==> config.mk <==
export PLATFORM = ihp-sg13g2
export DESIGN_NAME = multi_button_processor
export DESIGN_NICKNAME = d
export VERILOG_FILES = /design/src/rtl/multi_button_processor_pkg.sv /design/src/rtl/multi_button_processor_channel.sv /design/src/rtl/multi_button_processor.sv
export SDC_FILE = /design/constraint.sdc
export NUM_CORES = 1
export LEC_CHECK = 0
export BUFFER_PORTS_ARGS = -buffer_cell sg13g2_buf_4
export CAP_MARGIN = 25
export CORE_ASPECT_RATIO = 0.5
export CORE_MARGIN = 25
export CORE_UTILIZATION = 25
export DETAILED_ROUTE_END_ITERATION = 8
export MAX_ROUTING_LAYER = Metal4
export SYNTH_ARGS = -nofsm -noshare
export SYNTH_HDL_FRONTEND = slang
export SYNTH_HIERARCHICAL = 1
export SYNTH_SLANG_ARGS = --single-unit
==> constraint.sdc <==
create_clock -name clk_1khz -period 1.65 [get_ports clk_1khz]
set_clock_uncertainty 0.15 [all_clocks]
set_input_delay 0.165 -clock clk_1khz [delete_from_list [all_inputs] [get_ports clk_1khz]]
set_output_delay 0.165 -clock clk_1khz [all_outputs]
set_load 0.005 [all_outputs]
==> src/rtl/multi_button_processor_pkg.sv <==
// Shared definitions for the multi-channel button processor: channel state
// encodings, default timing constants and elaboration-time helpers.
package multi_button_processor_pkg;

    typedef enum logic [2:0] {
        ST_IDLE     = 3'd0,
        ST_DEBOUNCE = 3'd1,
        ST_PRESSED  = 3'd2,
        ST_LONG     = 3'd3,
        ST_REL_DB   = 3'd4
    } btn_state_e;

    localparam int DEF_N_CH            = 2;
    localparam int DEF_DEBOUNCE_TIME   = 20;
    localparam int DEF_LONG_PRESS_TIME = 1500;
    localparam int DEF_REPEAT_TIME     = 250;
    localparam int DEF_PULSE_WIDTH     = 10;

    function automatic int max_int(input int a, input int b);
        if (a > b) begin
            return a;
        end else begin
            return b;
        end
    endfunction

endpackage

==> src/rtl/multi_button_processor_channel.sv <==
// One button channel: input synchroniser, press/release debounce FSM with
// short/long classification and auto-repeat, and a fixed-width pulse stretcher.
module multi_button_processor_channel
    import multi_button_processor_pkg::*;
#(
    parameter int DEBOUNCE_TIME   = DEF_DEBOUNCE_TIME,
    parameter int LONG_PRESS_TIME = DEF_LONG_PRESS_TIME,
    parameter int REPEAT_TIME     = DEF_REPEAT_TIME,
    parameter int PULSE_WIDTH     = DEF_PULSE_WIDTH
) (
    input  logic clk_1khz,
    input  logic rst_ni,
    input  logic button,
    input  logic en,
    output logic count_up,
    output logic count_down,
    output logic pressed
);

    localparam int DB_W   = $clog2(DEBOUNCE_TIME + 1);
    localparam int HOLD_W = $clog2(max_int(LONG_PRESS_TIME, REPEAT_TIME) + 1);
    localparam int PW_W   = $clog2(PULSE_WIDTH + 1);

    localparam bit DB_IS_ONE = (DEBOUNCE_TIME == 1);
    localparam bit REPEAT_ON = (REPEAT_TIME != 0);

    localparam logic [DB_W-1:0]   DB_ZERO   = DB_W'(0);
    localparam logic [DB_W-1:0]   DB_ONE    = DB_W'(1);
    localparam logic [DB_W-1:0]   DB_LAST   = DB_W'(DEBOUNCE_TIME - 1);
    localparam logic [HOLD_W-1:0] HOLD_ZERO = HOLD_W'(0);
    localparam logic [HOLD_W-1:0] HOLD_ONE  = HOLD_W'(1);
    localparam logic [HOLD_W-1:0] LONG_LAST = HOLD_W'(LONG_PRESS_TIME - 1);
    localparam logic [HOLD_W-1:0] REP_LAST  = HOLD_W'(REPEAT_ON ? REPEAT_TIME - 1 : 0);
    localparam logic [PW_W-1:0]   PW_ZERO   = PW_W'(0);
    localparam logic [PW_W-1:0]   PW_ONE    = PW_W'(1);
    localparam logic [PW_W-1:0]   PW_LAST   = PW_W'(PULSE_WIDTH - 1);

    logic              sync1_r;
    logic              sync2_r;
    btn_state_e        state_r;
    btn_state_e        state_s;
    logic              origin_long_r;
    logic              origin_long_s;
    logic [DB_W-1:0]   db_cnt_r;
    logic [DB_W-1:0]   db_cnt_s;
    logic [HOLD_W-1:0] hold_cnt_r;
    logic [HOLD_W-1:0] hold_cnt_s;
    logic              pressed_r;
    logic              pressed_s;
    logic              fire_up_s;
    logic              fire_down_s;
    logic              up_r;
    logic              down_r;
    logic [PW_W-1:0]   pw_cnt_r;

    // Two-flop synchroniser; keeps sampling even while the channel is disabled
    always_ff @(posedge clk_1khz or negedge rst_ni) begin
        if (!rst_ni) begin
            sync1_r <= 1'b0;
            sync2_r <= 1'b0;
        end else begin
            sync1_r <= button;
            sync2_r <= sync1_r;
        end
    end

    // Next-state, counter and event decode for the press FSM
    always_comb begin
        state_s       = state_r;
        origin_long_s = origin_long_r;
        db_cnt_s      = db_cnt_r;
        hold_cnt_s    = hold_cnt_r;
        pressed_s     = pressed_r;
        fire_up_s     = 1'b0;
        fire_down_s   = 1'b0;
        if (!en) begin
            state_s       = ST_IDLE;
            origin_long_s = 1'b0;
            db_cnt_s      = DB_ZERO;
            hold_cnt_s    = HOLD_ZERO;
            pressed_s     = 1'b0;
        end else begin
            case (state_r)
                ST_IDLE: begin
                    db_cnt_s   = DB_ZERO;
                    hold_cnt_s = HOLD_ZERO;
                    if (sync2_r) begin
                        if (DB_IS_ONE) begin
                            state_s   = ST_PRESSED;
                            pressed_s = 1'b1;
                        end else begin
                            state_s  = ST_DEBOUNCE;
                            db_cnt_s = DB_ONE;
                        end
                    end else begin
                        state_s = ST_IDLE;
                    end
                end
                ST_DEBOUNCE: begin
                    if (sync2_r) begin
                        if (db_cnt_r == DB_LAST) begin
                            state_s    = ST_PRESSED;
                            pressed_s  = 1'b1;
                            db_cnt_s   = DB_ZERO;
                            hold_cnt_s = HOLD_ZERO;
                        end else begin
                            db_cnt_s = db_cnt_r + DB_ONE;
                        end
                    end else begin
                        state_s  = ST_IDLE;
                        db_cnt_s = DB_ZERO;
                    end
                end
                ST_PRESSED: begin
                    if (sync2_r) begin
                        if (hold_cnt_r == LONG_LAST) begin
                            state_s     = ST_LONG;
                            fire_down_s = 1'b1;
                            hold_cnt_s  = HOLD_ZERO;
                        end else begin
                            hold_cnt_s = hold_cnt_r + HOLD_ONE;
                        end
                    end else begin
                        origin_long_s = 1'b0;
                        if (DB_IS_ONE) begin
                            state_s    = ST_IDLE;
                            pressed_s  = 1'b0;
                            fire_up_s  = 1'b1;
                            hold_cnt_s = HOLD_ZERO;
                        end else begin
                            state_s  = ST_REL_DB;
                            db_cnt_s = DB_ONE;
                        end
                    end
                end
                ST_LONG: begin
                    if (sync2_r) begin
                        if (!REPEAT_ON) begin
                            hold_cnt_s = hold_cnt_r;
                        end else if (hold_cnt_r == REP_LAST) begin
                            fire_down_s = 1'b1;
                            hold_cnt_s  = HOLD_ZERO;
                        end else begin
                            hold_cnt_s = hold_cnt_r + HOLD_ONE;
                        end
                    end else begin
                        origin_long_s = 1'b1;
                        if (DB_IS_ONE) begin
                            state_s    = ST_IDLE;
                            pressed_s  = 1'b0;
                            hold_cnt_s = HOLD_ZERO;
                        end else begin
                            state_s  = ST_REL_DB;
                            db_cnt_s = DB_ONE;
                        end
                    end
                end
                ST_REL_DB: begin
                    if (!sync2_r) begin
                        if (db_cnt_r == DB_LAST) begin
                            state_s    = ST_IDLE;
                            pressed_s  = 1'b0;
                            fire_up_s  = !origin_long_r;
                            db_cnt_s   = DB_ZERO;
                            hold_cnt_s = HOLD_ZERO;
                        end else begin
                            db_cnt_s = db_cnt_r + DB_ONE;
                        end
                    end else begin
                        // Release glitch: resume where the press left off
                        state_s  = origin_long_r ? ST_LONG : ST_PRESSED;
                        db_cnt_s = DB_ZERO;
                    end
                end
                default: begin
                    state_s       = ST_IDLE;
                    origin_long_s = 1'b0;
                    db_cnt_s      = DB_ZERO;
                    hold_cnt_s    = HOLD_ZERO;
                    pressed_s     = 1'b0;
                end
            endcase
        end
    end

    // FSM state, counters and debounced level
    always_ff @(posedge clk_1khz or negedge rst_ni) begin
        if (!rst_ni) begin
            state_r       <= ST_IDLE;
            origin_long_r <= 1'b0;
            db_cnt_r      <= DB_ZERO;
            hold_cnt_r    <= HOLD_ZERO;
            pressed_r     <= 1'b0;
        end else begin
            state_r       <= state_s;
            origin_long_r <= origin_long_s;
            db_cnt_r      <= db_cnt_s;
            hold_cnt_r    <= hold_cnt_s;
            pressed_r     <= pressed_s;
        end
    end

    // Pulse stretcher; a new event restarts the width and cancels the other output
    always_ff @(posedge clk_1khz or negedge rst_ni) begin
        if (!rst_ni) begin
            up_r     <= 1'b0;
            down_r   <= 1'b0;
            pw_cnt_r <= PW_ZERO;
        end else if (!en) begin
            up_r     <= 1'b0;
            down_r   <= 1'b0;
            pw_cnt_r <= PW_ZERO;
        end else if (fire_up_s) begin
            up_r     <= 1'b1;
            down_r   <= 1'b0;
            pw_cnt_r <= PW_LAST;
        end else if (fire_down_s) begin
            up_r     <= 1'b0;
            down_r   <= 1'b1;
            pw_cnt_r <= PW_LAST;
        end else if (pw_cnt_r != PW_ZERO) begin
            pw_cnt_r <= pw_cnt_r - PW_ONE;
        end else begin
            up_r   <= 1'b0;
            down_r <= 1'b0;
        end
    end

    assign count_up   = up_r;
    assign count_down = down_r;
    assign pressed    = pressed_r;

endmodule

==> src/rtl/multi_button_processor.sv <==
// N-channel button press processor feeding the scoreboard score counters;
// each channel is an independent instance of multi_button_processor_channel.
module multi_button_processor
    import multi_button_processor_pkg::*;
#(
    parameter int N_CH            = DEF_N_CH,
    parameter int DEBOUNCE_TIME   = DEF_DEBOUNCE_TIME,
    parameter int LONG_PRESS_TIME = DEF_LONG_PRESS_TIME,
    parameter int REPEAT_TIME     = DEF_REPEAT_TIME,
    parameter int PULSE_WIDTH     = DEF_PULSE_WIDTH
) (
    input  logic            clk_1khz,
    input  logic            rst_ni,
    input  logic [N_CH-1:0] pushbutton_i,
    input  logic [N_CH-1:0] ch_en_i,
    output logic [N_CH-1:0] count_up,
    output logic [N_CH-1:0] count_down,
    output logic [N_CH-1:0] pressed_o
);

    if (N_CH < 1 || N_CH > 8) begin : g_bad_n_ch
        $error("multi_button_processor: N_CH must be 1..8");
    end
    if (DEBOUNCE_TIME < 1) begin : g_bad_debounce
        $error("multi_button_processor: DEBOUNCE_TIME must be >= 1");
    end
    if (LONG_PRESS_TIME <= DEBOUNCE_TIME) begin : g_bad_long
        $error("multi_button_processor: LONG_PRESS_TIME must exceed DEBOUNCE_TIME");
    end
    if (PULSE_WIDTH < 1) begin : g_bad_pulse
        $error("multi_button_processor: PULSE_WIDTH must be >= 1");
    end
    if (REPEAT_TIME != 0 && REPEAT_TIME <= PULSE_WIDTH) begin : g_bad_repeat
        $error("multi_button_processor: REPEAT_TIME must exceed PULSE_WIDTH when enabled");
    end

    for (genvar i = 0; i < N_CH; i++) begin : g_ch
        multi_button_processor_channel #(
            .DEBOUNCE_TIME  (DEBOUNCE_TIME),
            .LONG_PRESS_TIME(LONG_PRESS_TIME),
            .REPEAT_TIME    (REPEAT_TIME),
            .PULSE_WIDTH    (PULSE_WIDTH)
        ) u_channel (
            .clk_1khz  (clk_1khz),
            .rst_ni    (rst_ni),
            .button    (pushbutton_i[i]),
            .en        (ch_en_i[i]),
            .count_up  (count_up[i]),
            .count_down(count_down[i]),
            .pressed   (pressed_o[i])
        );
    end

endmodule

==> results of run 1 <==
[registers in the layout, indices dropped and copies added (netlist names), 6 cells and up]
signal and cells:
g_ch.u_channel/hold_cnt_r 22, g_ch.u_channel/state_r 6, g_ch.u_channel/pw_cnt_r 8, g_ch.u_channel/db_cnt_r 10
[metrics by stage]
step / setup slack (ps) / power [uW] / instance area [sq um] / hold slack (ps) / cells
floorplan: 406 / 1990 / 6540 / 33.6 / 438
global placement: 200 / 2030 / 6640 / 34.1 / 462
detailed placement: 189 / 2030 / 6640 / 34.2 / 462
CTS: 178 / 4050 / 7510 / 41.7 / 490
global route: 44.9 / 4130 / 7510 / 51.4 / 490
finish: 200 / 4030 / 7510 / 41.2 / 490
[critical path, stage by stage (launching register included)]
cell,delay (ps)
dfrbpq_1,240
and2_1,150
nand3b_1,170
nor4_1,350
a21oi_1,160
and3_1,110
[repair_timing]
item                                    in CTS  in global routing
endpoints found under the setup margin       0                  0
hold buffers                                 5                  0
hold endpoints to repair                    10                  0
[cells by family after synthesis]
family / share of synthesized area (%)
AOI/OAI and AO/OA: 15.4
xor gates and xnor gates: 0.222
buffers and inverters: 6.66
DFF: 43.4
muxes: 1.11
and+or+nand+nor: 33.2
[worst max path at each step]
stage                             startpoint  cells after the start  slack [ps]                            end
2_1_floorplan   g_ch[0].u_channel/state_r[2]                      6         410   g_ch[0].u_channel/state_r[0]
3_3_place_gp   g_ch[0].u_channel/db_cnt_r[3]                      5         200  g_ch[0].u_channel/pw_cnt_r[1]
3_5_place_dp   g_ch[0].u_channel/db_cnt_r[3]                      5         190  g_ch[0].u_channel/pw_cnt_r[2]
4_1_cts        g_ch[0].u_channel/db_cnt_r[3]                      5         180  g_ch[0].u_channel/pw_cnt_r[2]
5_1_grt        g_ch[0].u_channel/db_cnt_r[3]                      5          40  g_ch[0].u_channel/pw_cnt_r[1]
6_report       g_ch[0].u_channel/db_cnt_r[0]                      5         200  g_ch[0].u_channel/pw_cnt_r[2]
[placed cells by master, fill, tap and decap left out]
| cell type | netlist | layout |
|---|---|---|
| buf_8 | 6 | 2 |
| and2_1 | 12 | 12 |
| buf_4 | 4 | 11 |
| nand3_1 | 24 | 24 |
| dlygate4sd3_1 | 0 | 5 |
| buf_16 | 1 | 16 |
| and4_1 | 4 | 4 |
| and3_2 | 2 | 2 |
| o21ai_1 | 56 | 56 |
| nor4_1 | 8 | 8 |
| or3_1 | 3 | 3 |
| nor2_1 | 25 | 25 |
| buf_2 | 6 | 4 |
| dfrbpq_1 | 58 | 58 |
| nor4_2 | 3 | 3 |
| nand2_2 | 2 | 2 |
| nand2_1 | 44 | 44 |
| nor2b_1 | 8 | 8 |
| a22oi_1 | 6 | 6 |
| mux2_1 | 4 | 4 |
| inv_1 | 25 | 31 |
| a21oi_1 | 32 | 32 |
| xnor2_1 | 1 | 1 |
| or2_1 | 12 | 12 |
| a21o_1 | 8 | 8 |
| nor3_2 | 4 | 4 |
| nand2b_2 | 1 | 1 |
| nor3_1 | 21 | 21 |
| or4_1 | 1 | 1 |
| and3_1 | 6 | 6 |
| nand2b_1 | 19 | 19 |
| a21oi_2 | 1 | 1 |
| buf_1 | 0 | 25 |
| and2_2 | 1 | 1 |
| nand3b_1 | 8 | 8 |
| nand4_1 | 19 | 19 |
| a221oi_1 | 2 | 2 |
| nor2b_2 | 1 | 1 |
[routing by layer]
metal | wire length, um | up-vias
Metal4 | 210 | 0
Metal2 | 5940 | 1473
Metal5 | 0 | -
Metal3 | 5030 | 60
Metal1 | - | 1701
[power groups by stage]
stage,registers (uW),logic (uW),clock network [uW]
after CTS,1920,100,2030
after global placement,1940,91.7,0
after detailed placement,1940,92.4,0
final,1920,99.9,2000
after floorplan,1930,56.5,0
after global routing,1920,112,2100
[cell type report]
cell class / count / area [sq um] / share of cell area, %
multi-input cells: 338 / 3270 / 43.5
flip-flops and latches: 58 / 2840 / 37.8
clock buffers: 17 / 749 / 9.98
repair buffers: 46 / 483 / 6.43
inverters: 25 / 136 / 1.81
clock inverters: 6 / 32.7 / 0.435
==> results.md, run 1 <==
* Vias at 3234
* Metal4 Use GR at 0%
* Post-DR vias/cell at 6.60
* Cell accounting for the most synthesized area: dfrbpq_1
* Total gr overflow at 0
* # Taps at 0
* Final Net Count at 492
* ANT cells at 0
* TritonCTS Sinks at 58
* Comb pwr share at 2.5%
* Final Hold Viols at 0
* Worst reg-to-reg path cell count at 5
* # setup viols final at 0
* FF-to-FF setup slack at 200 ps
* WP data required at 1680 ps
* Placer Congestion at 0.553
* Pin count of the biggest net entering global routing at 17
* 1st-pass router iterations at 4
* Syn-to-layout area delta at 14.8%
* Switching Share at 15.3%
* Post-synth top cells: dfrbpq_1 (58), o21ai_1 (56), nand2_1 (44)
* Synthesized area at 0.00654 sq mm
* Synth Warn # at 5
* Die height at 164 um
* Failing checks: fanout limit
* Synth Flop Type: dfrbpq_1
* Hold path endpoint: g_ch[0].u_channel/sync2_r
* Highest clock rate at 690 MHz
* Leak Pwr at 1.13 uW
* Per-cell routed wire length at 22.8 um
* Vias in the first global route at 3208
* CTS tree: built
* Die area at 0.0458 sq mm
* Synthesized net count at 444
* Top-count cell post-synth: dfrbpq_1
* Gr usage total at 4.72%
* Starting Density at 26.2%
* Post-layout util at 30.0%
* Worst-path clk slew at 30 ps
* Slew Limit Fails at 0
* Final min period at 1450 ps
* Metal3 Use GR at 5.59%
* # H-tree levels at 4
* GRT Metal2 Usage at 8.32%
* Worst-Skew Late Latency at 290 ps
* Worst rel slew slack at 85.7%
* Hold Crit Depth at 0
* CP endpoint kind: register
* Top-area cell type share of the netlist area at 43.4%
* HP Start: g_ch[0].u_channel/sync1_r
* Worst slew pin tran at 358 ps
* Top cells by area, synth: dfrbpq_1 (43%), o21ai_1 (7.8%), nand2_1 (4.9%)
* Ports at 12
* Max-fanout violation count at 1
* Fill cells at 1673
* Sequential Power Share at 47.7%
* First-pass GRT wire length at 18600 um
* Max-Cap Viols at 0
* RSZ-0062 raised after global routing: no
* Synth Instances at 438
* DRC at 0
* Initial antenna violation count at 0
* P_int at 3410 uW
* Final WL at 11200 um
* DP HPWL at 8300 um
* Worst R2R Start: g_ch[0].u_channel/db_cnt_r[0]
* Yosys reg bits at 58
* Crit Path Category: reg -> reg
* Core outline area at 0.0250 sq mm
* Sequential-to-total area share from yosys stat at 43.4%
* Status: finished with violations
* Post-CTS resize count at 0
* Yosys cell types at 36
* Avg Inst Size Synth at 14.9 sq um
* Die width at 279 um
* Net Switching at 617 uW
* Pwr dens at 536 mW/mm^2
* Clock buffer depth at 2
* Tcrit/Tclk final at 87.9%
* Clk network pwr share at 49.8%
* Root Buffer: buf_8
* Busiest grt layer: Metal2
* Hold Path Class: reg -> reg
* Setup Buffers After CTS at 0
* Antenna Nets Post-Route at 0
* CTS buffer count at 17
* Share of cells above drive strength 1 at 9.80%
* Worst VDD drop at 8.01 mV
* R2R Path End: g_ch[0].u_channel/pw_cnt_r[2]
* Setup_tns at 0 ps
* 1st-iter DRT viols at 169
* Site Rows at 29
* Worst-path maximum fanout at 7
* Critical Path AT at 1480 ps
* Number of port buffers at 11
* CP Launch Type: register
Power figures use the tool's default switching activity.
==> run 2: changes to the inputs <==
SYNTH_HIERARCHICAL = unset   (was 1)
==> run 2 against run 1 <==
Against the previous run:
- the flow still finishes with violations (fanout limit)
- flip-flop and latch count unchanged
- worst setup slack worse by 57 ps
- synthesized cell count down 1.1%
- combinational power rose to 3.6 times the previous value
- final area down 1.4%
- non-clock buffer count up 14
- synthesized area down 1.9%
- via count down 5.2%
- sequential share of layout area up 0.55 points
- global-route usage down 0.27 points
- first-iteration DRC count down 6.5%
- critical path type unchanged
- critical endpoint is now g_ch[0].u_channel.hold_cnt_r[10]
==> results.md, run 2 <==
* Status: finished with violations
* Failing checks: fanout limit
* Synthesized area at 0.00642 sq mm (-1.9%)
* Synth Flop Type: dfrbpq_1
* Sequential-to-total area share from yosys stat at 44.3% (+0.82 points)
* Worst rel slew slack at 88.0% (+2.3 points)
* Final instance area at 0.00740 sq mm (-1.4%)
* Worst-path clk slew at 30 ps (about the same)
* TritonCTS Sinks at 58 (unchanged)
* # Taps at 0 (unchanged)
* Setup WS post-layout at 143 ps (-57.1 ps)
* Post-DR vias/cell at 6.41 (-2.8%)
* Syn-to-layout area delta at 15.3%
* Yosys reg bits at 58 (unchanged)
* Worst VDD drop at 10.1 mV (+27%)
* Worst slew pin tran at 301 ps (-57.7 ps)
* Synth Instances at 433 (-1.1%)
* Final Net Count at 480 (-2.4%)
* Biggest register: g_ch.u_channel.hold_cnt_r
* Cell accounting for the most synthesized area: dfrbpq_1
* Top-count cell post-synth: o21ai_1
* Starting Density at 25.9% (-0.27 points)
* DRC at 0 (unchanged)
* # setup viols final at 0 (unchanged)
* Pwr dens at 592 mW/mm^2 (+10%)
* Ports at 12 (unchanged)
* Multi-input gate area at 0.00311 sq mm (-4.7%)
* Dpl ws at 110 ps (-79.2 ps)
* CP Launch Type: register
* Fill cells at 1666 (-0.42%)
* Worst R2R Start: g_ch[0].u_channel.db_cnt_r[0]
* Setup_tns at 0 ps (unchanged)
* Detailed-routed wire length on Metal4 at 168 um (-20%)
* Antenna Nets Post-Route at 0 (unchanged)
* Worst-Skew Late Latency at 290 ps (about the same)
* Worst reg-to-reg path cell count at 7 (+2)
* Avg Inst Size Synth at 14.8 sq um (-0.72%)
* Initial antenna violation count at 0 (unchanged)
* First-pass GRT wire length at 17300 um (-7.0%)
* Share of cells above drive strength 1 at 7.95% (-1.8 points)
* Post-synth top cells: o21ai_1 (61), dfrbpq_1 (58), nand2_1 (30)
* Setup Buffers After CTS at 0 (unchanged)
* Total gr overflow at 0 (unchanged)
* Number of flip-flops under the largest register name at 22 (unchanged)
* Vias in the first global route at 3005 (-6.3%)
* Leak Pwr at 1.12 uW (-0.63%)
* Yosys cell types at 35 (-2.8%)
* Slew Limit Fails at 0 (unchanged)
* Synth Warn # at 1 (-4)
* Top Layer Used: Metal4
* Commonest non-fill, non-tap cell in the layout: o21ai_1
* Placer Congestion at 0.560 (+1.2%)
* Seq. cell area at 0.00284 sq mm (unchanged)
* WP data required at 1680 ps (about the same)
* Final WL at 10400 um (-6.5%)
* Highest clock rate at 664 MHz (-3.8%)
* Critical path origin: g_ch[0].u_channel.db_cnt_r[0]
* Per-cell routed wire length at 21.9 um (-4.2%)
* Metal2 WL at 5750 um (-3.2%)
* CTS buffer count at 17 (unchanged)
* Hold Path Class: reg -> reg
* Root Buffer: buf_8
* Hold Crit Depth at 0 (unchanged)
* Critical Path AT at 1530 ps (+50 ps)
* Most frequent cells in the layout: o21ai_1 (61), dfrbpq_1 (58), buf_1 (41)
* Pin count of the biggest net entering global routing at 17 (unchanged)
* Core outline area at 0.0248 sq mm (-0.84%)
* CP endpoint kind: register
* Tcrit/Tclk final at 91.3% (+3.5 points)
* Top cells by area, synth: dfrbpq_1 (44%), o21ai_1 (8.6%), nand2_1 (3.4%)
* Top Registers: g_ch.u_channel.hold_cnt_r (22), g_ch.u_channel.db_cnt_r (10), g_ch.u_channel.pw_cnt_r (8)
* 1st-pass router iterations at 4 (unchanged)
* CTS tree: built
* RSZ-0062 raised after global routing: no
* Vias at 3065 (-5.2%)
* Synthesized net count at 439 (-1.1%)
* ANT cells at 0 (unchanged)
* Die width at 277 um (-0.77%)
* HP Start: g_ch[0].u_channel.sync1_r
* DR WL Metal3 at 4530 um (-9.9%)
* Die area at 0.0452 sq mm (-1.4%)
* Max-Cap Viols at 0 (unchanged)
* Final min period at 1510 ps (+57.1 ps)
* Top-area cell type share of the netlist area at 44.3% (+0.82 points)
* Gr usage total at 4.45% (-0.27 points)
* Site Rows at 29 (unchanged)
* Worst-path maximum fanout at 8 (+1)
* # H-tree levels at 4 (unchanged)
* Clock buffer depth at 2 (unchanged)
* 1st-iter DRT viols at 158 (-6.5%)
* Number of port buffers at 11 (unchanged)
* DP Area at 0.00654 sq mm (-1.6%)
* Final Hold Viols at 0 (unchanged)
* Crit Path Category: reg -> reg
* Max-fanout violation count at 1 (unchanged)
* Die height at 163 um (-0.65%)
* DP HPWL at 7920 um (-4.6%)
[run 2: area by class of cell]
cell class	count	area share, %
multi-input cells	319	42.1
flip-flops and latches	58	38.4
clock buffers	17	10.1
repair buffers	60	7.65
inverters	18	1.32
clock inverters	6	0.441
[run 2: cells by family (layout without fill, tap and decap cells)]
group / Yosys count / in the layout / share of synthesized area, %
AO/OA/AOI/OAI: 106 / 106 / 16.1
XOR/XNOR: 7 / 7 / 1.58
buffers and inverters: 56 / 101 / 7.26
flip-flops: 58 / 58 / 44.3
multiplexers: 3 / 3 / 0.848
AND/OR/NAND/NOR: 203 / 203 / 30.0
[run 2: final timing paths]
kind | to | slack [ps]
min reg2reg | g_ch[0].u_channel.sync2_r | 40
min in group asynchronous | g_ch[0].u_channel.db_cnt_r[1] | 280
min | g_ch[0].u_channel.sync2_r | 40
max in group asynchronous | g_ch[1].u_channel.hold_cnt_r[1] | 610
max | g_ch[0].u_channel.hold_cnt_r[10] | 140
max reg2reg | g_ch[0].u_channel.hold_cnt_r[10] | 140
[run 2: per-stage QoR]
step | std cells | hold WS (ps) | util [%] | power [uW]
floorplan | 433 | 33.6 | - | 2320
global placement | 450 | 35.2 | 26.4 | 2400
detailed placement | 450 | 34.2 | 26.4 | 2410
CTS | 478 | 40.0 | 29.9 | 4420
global route | 478 | 49.0 | 29.9 | 4530
finish | 478 | 42.2 | 29.9 | 4380
[run 2: what timing repair did]
item                                   4_1_cts  5_1_grt
resized for setup                            0        1
endpoints found under the hold margin       12        0
setup endpoints to repair                    0        4
hold buffers                                 5        0
[run 2: where the power goes]
group	switching, uW	internal, uW	total (uW)
Clock	521	1460	1980
Sequential	46.7	1990	2040
Combinational	192	172	363
Total	759	3620	4380
[run 2: critical path, cell delays in order, from the launching register on]
cell and delay (ps):
dfrbpq_1 230, and2_1 160, nand3b_1 200, o21ai_1 160, a21oi_2 100, buf_1 150
a21o_1 140, a21o_1 110
[run 2: routing by layer]
metal,track usage (%),vias up
Metal5,-,-
Metal4,0,0
Metal3,5.05,46
Metal2,8.12,1385
Metal1,-,1634
==> run 3: changes to the inputs <==
ABC_AREA = 1   (was unset)
HOLD_SLACK_MARGIN = 0.15   (was unset)
clock period = 1.8 ns   (was 1.65 ns; I/O delays follow)
==> run 3 against run 2 <==
Against the previous run:
- the run still ends with fanout limit unresolved
- first-iteration DRC count grew 30%
- synthesized cell count shrank 0.92%
- final area shrank 5.7%
- global-route usage shrank 0.087 points
- largest power group unchanged
- worst hold slack gained 100 ps
- via count shrank 8.6%
- combinational power shrank 2%
- clock-buffer cell count is the same
- cell count shrank 0.21%
- flip-flop and latch count is the same
==> results.md, run 3 <==
* Pwr dens at 587 mW/mm^2 (-0.82%)
* Commonest non-fill, non-tap cell in the layout: inv_1
* CP endpoint kind: register
* CP Launch Type: input port
* GRT Metal2 Usage at 7.68% (-0.44 points)
* Worst-Skew Late Latency at 290 ps (about the same)
* Avg Inst Size Synth at 13.8 sq um (-7.1%)
* Hold Path Class: reg -> reg
* Leak Pwr at 1.04 uW (-7.8%)
* # Taps at 0 (unchanged)
* Cell accounting for the most synthesized area: dfrbpq_1
* Die area at 0.0425 sq mm (-6.0%)
* Final WL at 9420 um (-9.9%)
* First-pass GRT wire length at 16400 um (-5.3%)
* Critical path origin: ch_en_i[0]
* Critical Path AT at 1570 ps (+40 ps)
* Status: finished with violations
* Ports at 12 (unchanged)
* Gr usage total at 4.36% (-0.087 points)
* Failing checks: fanout limit
* Vias in the first global route at 2863 (-4.7%)
* Synth Flop Type: dfrbpq_1
* # setup viols final at 0 (unchanged)
* Worst rel slew slack at 89.5% (+1.5 points)
* Die height at 159 um (-2.8%)
* Hold Crit Depth at 2 (+2)
* Minimum hold slack at 145 ps (+103 ps)
* DP HPWL at 7150 um (-9.7%)
* ANT cells at 0 (unchanged)
* Dpl ws at 314 ps (+205 ps)
* Site Rows at 28 (-3.4%)
* Vias at 2801 (-8.6%)
* Number of port buffers at 11 (unchanged)
* HP Start: g_ch[0].u_channel.count_up
* Pin count of the biggest net entering global routing at 17 (unchanged)
* Share of cells above drive strength 1 at 12.8% (+4.8 points)
* 1st-iter DRT viols at 206 (+30%)
* Final Hold Viols at 0 (unchanged)
* Synthesized net count at 435 (-0.91%)
* Total gr overflow at 0 (unchanged)
* Worst R2R Start: g_ch[1].u_channel.db_cnt_r[0]
* Top-count cell post-synth: nor2_1
* Number of flip-flops under the largest register name at 22 (unchanged)
* Synth Instances at 429 (-0.92%)
* Top-area cell type share of the netlist area at 48.1% (+3.8 points)
* # H-tree levels at 4 (unchanged)
* Sequential-to-total area share from yosys stat at 48.1% (+3.8 points)
* Worst VDD drop at 4.35 mV (-57%)
* Metal3 Use GR at 5.16% (+0.11 points)
* Busiest grt layer: Metal2
* Top Registers: g_ch.u_channel.hold_cnt_r (22), g_ch.u_channel.db_cnt_r (10), g_ch.u_channel.pw_cnt_r (8)
* Worst reg-to-reg path cell count at 11 (+4)
* Slew Limit Fails at 0 (unchanged)
* Max-fanout violation count at 1 (unchanged)
* Final min period at 1550 ps
* Post-synth top cells: nor2_1 (65), nand2_1 (64), inv_1 (60)
* Crit Path Category: in -> reg
* CTS tree: built
* Max-Cap Viols at 0 (unchanged)
* Tcrit/Tclk final at 85.9%
* Yosys reg bits at 58 (unchanged)
* 1st-pass router iterations at 4 (unchanged)
* Worst-path maximum fanout at 7 (-1)
* Worst slew pin tran at 262 ps (-38.7 ps)
* RSZ-0062 raised after global routing: no
* Die width at 267 um (-3.3%)
* TritonCTS Sinks at 58 (unchanged)
* Most frequent cells in the layout: inv_1 (66), nor2_1 (65), nand2_1 (64)
* Final Net Count at 479 (-0.21%)
* Starting Density at 25.8% (-0.16 points)
* Biggest register: g_ch.u_channel.hold_cnt_r
* Post-DR vias/cell at 5.87 (-8.4%)
* Initial antenna violation count at 0 (unchanged)
* Setup Buffers After CTS at 0 (unchanged)
* Top cells by area, synth: dfrbpq_1 (48%), nor2_1 (8.0%), nand2_1 (7.9%)
* Setup_tns at 0 ps (unchanged)
* Setup WS post-layout at 254 ps (+111 ps)
* Yosys cell types at 27 (-23%)
* DRC at 0 (unchanged)
* Synthesized area at 0.00591 sq mm (-7.9%)
* FF-to-FF setup slack at 280 ps (+140 ps)
* Hold path endpoint: g_ch[0].u_channel.count_up
* Clock buffer depth at 2 (unchanged)
* Post-layout util at 30.4% (+0.53 points)
* R2R Path End: g_ch[1].u_channel.hold_cnt_r[5]
* WP data required at 1820 ps (+140 ps)
* CTS buffer count at 17 (unchanged)
* Highest clock rate at 647 MHz
* Synth Warn # at 1 (unchanged)
* Per-cell routed wire length at 19.7 um (-9.7%)
* Syn-to-layout area delta at 18.0%
* Non-Filler Instances at 477 (-0.21%)
* Root Buffer: buf_8
* Placed cells at 446 (-0.89%)
* Metal4 Use GR at 0.0401% (+0.040 points)
* Core outline area at 0.0230 sq mm (-7.3%)
* Placer Congestion at 0.554 (-1.2%)
* Worst-path clk slew at 30 ps (about the same)
* Antenna Nets Post-Route at 0 (unchanged)
-- run 3: routing by layer --
layer | wire length, um | up-vias
Metal2 | 5080 | 1236
Metal3 | 4160 | 56
Metal5 | 0 | -
Metal1 | - | 1509
Metal4 | 186 | 0
-- run 3: worst max-delay path: stages --
cell           delay, ps
dlygate4sd3_1        360
buf_4                 90
inv_4                 40
nor2_1                50
nand2_2               90
nor2_1                50
inv_1                 50
nand3_1              240
buf_1                180
nor3_2               120
nor2_1                60
nor2_2                50
-- run 3: worst max-delay path by stage --
stage / endpoint / depth (start not counted)
3_3_place_gp: g_ch[0].u_channel.hold_cnt_r[10] / 9
5_1_grt: g_ch[1].u_channel.hold_cnt_r[5] / 11
4_1_cts: g_ch[0].u_channel.hold_cnt_r[4] / 12
6_report: g_ch[0].u_channel.hold_cnt_r[10] / 12
2_1_floorplan: g_ch[0].u_channel.hold_cnt_r[2] / 12
3_5_place_dp: g_ch[0].u_channel.hold_cnt_r[4] / 11
-- run 3: final cells by class --
type                    count  area, sq um
clock inverters             6         32.7
inverters                  66          385
repair buffers             34          399
clock buffers              17          749
flip-flops and latches     58         2840
fillers                  1529        16000
multi-input cells         296         2570
-- run 3: power breakdown --
group | internal (uW) | switching [uW] | total [uW]
Combinational | 140 | 215 | 355
Clock | 1340 | 490 | 1830
Sequential | 1870 | 46.5 | 1920
-- run 3: through the flow --
step | cell area [sq um] | power (uW)
floorplan | 5910 | 2190
global placement | 6070 | 2270
detailed placement | 6070 | 2270
CTS | 6980 | 4120
global route | 6980 | 4230
finish | 6980 | 4100
-- run 3: timing repair --
action	CTS	global route
gates resized for setup	0	0
endpoints found under the hold margin	51	0
hold buffers	8	0
endpoints found under the setup margin	0	0
-- run 3: logic make-up after synthesis --
family | share of synthesized area, %
buffers and inverters | 8.44
flip-flops | 48.1
XOR/XNOR | 0.736
AO/OA/AOI/OAI | 10.6
AND/OR/NAND/NOR | 32.2
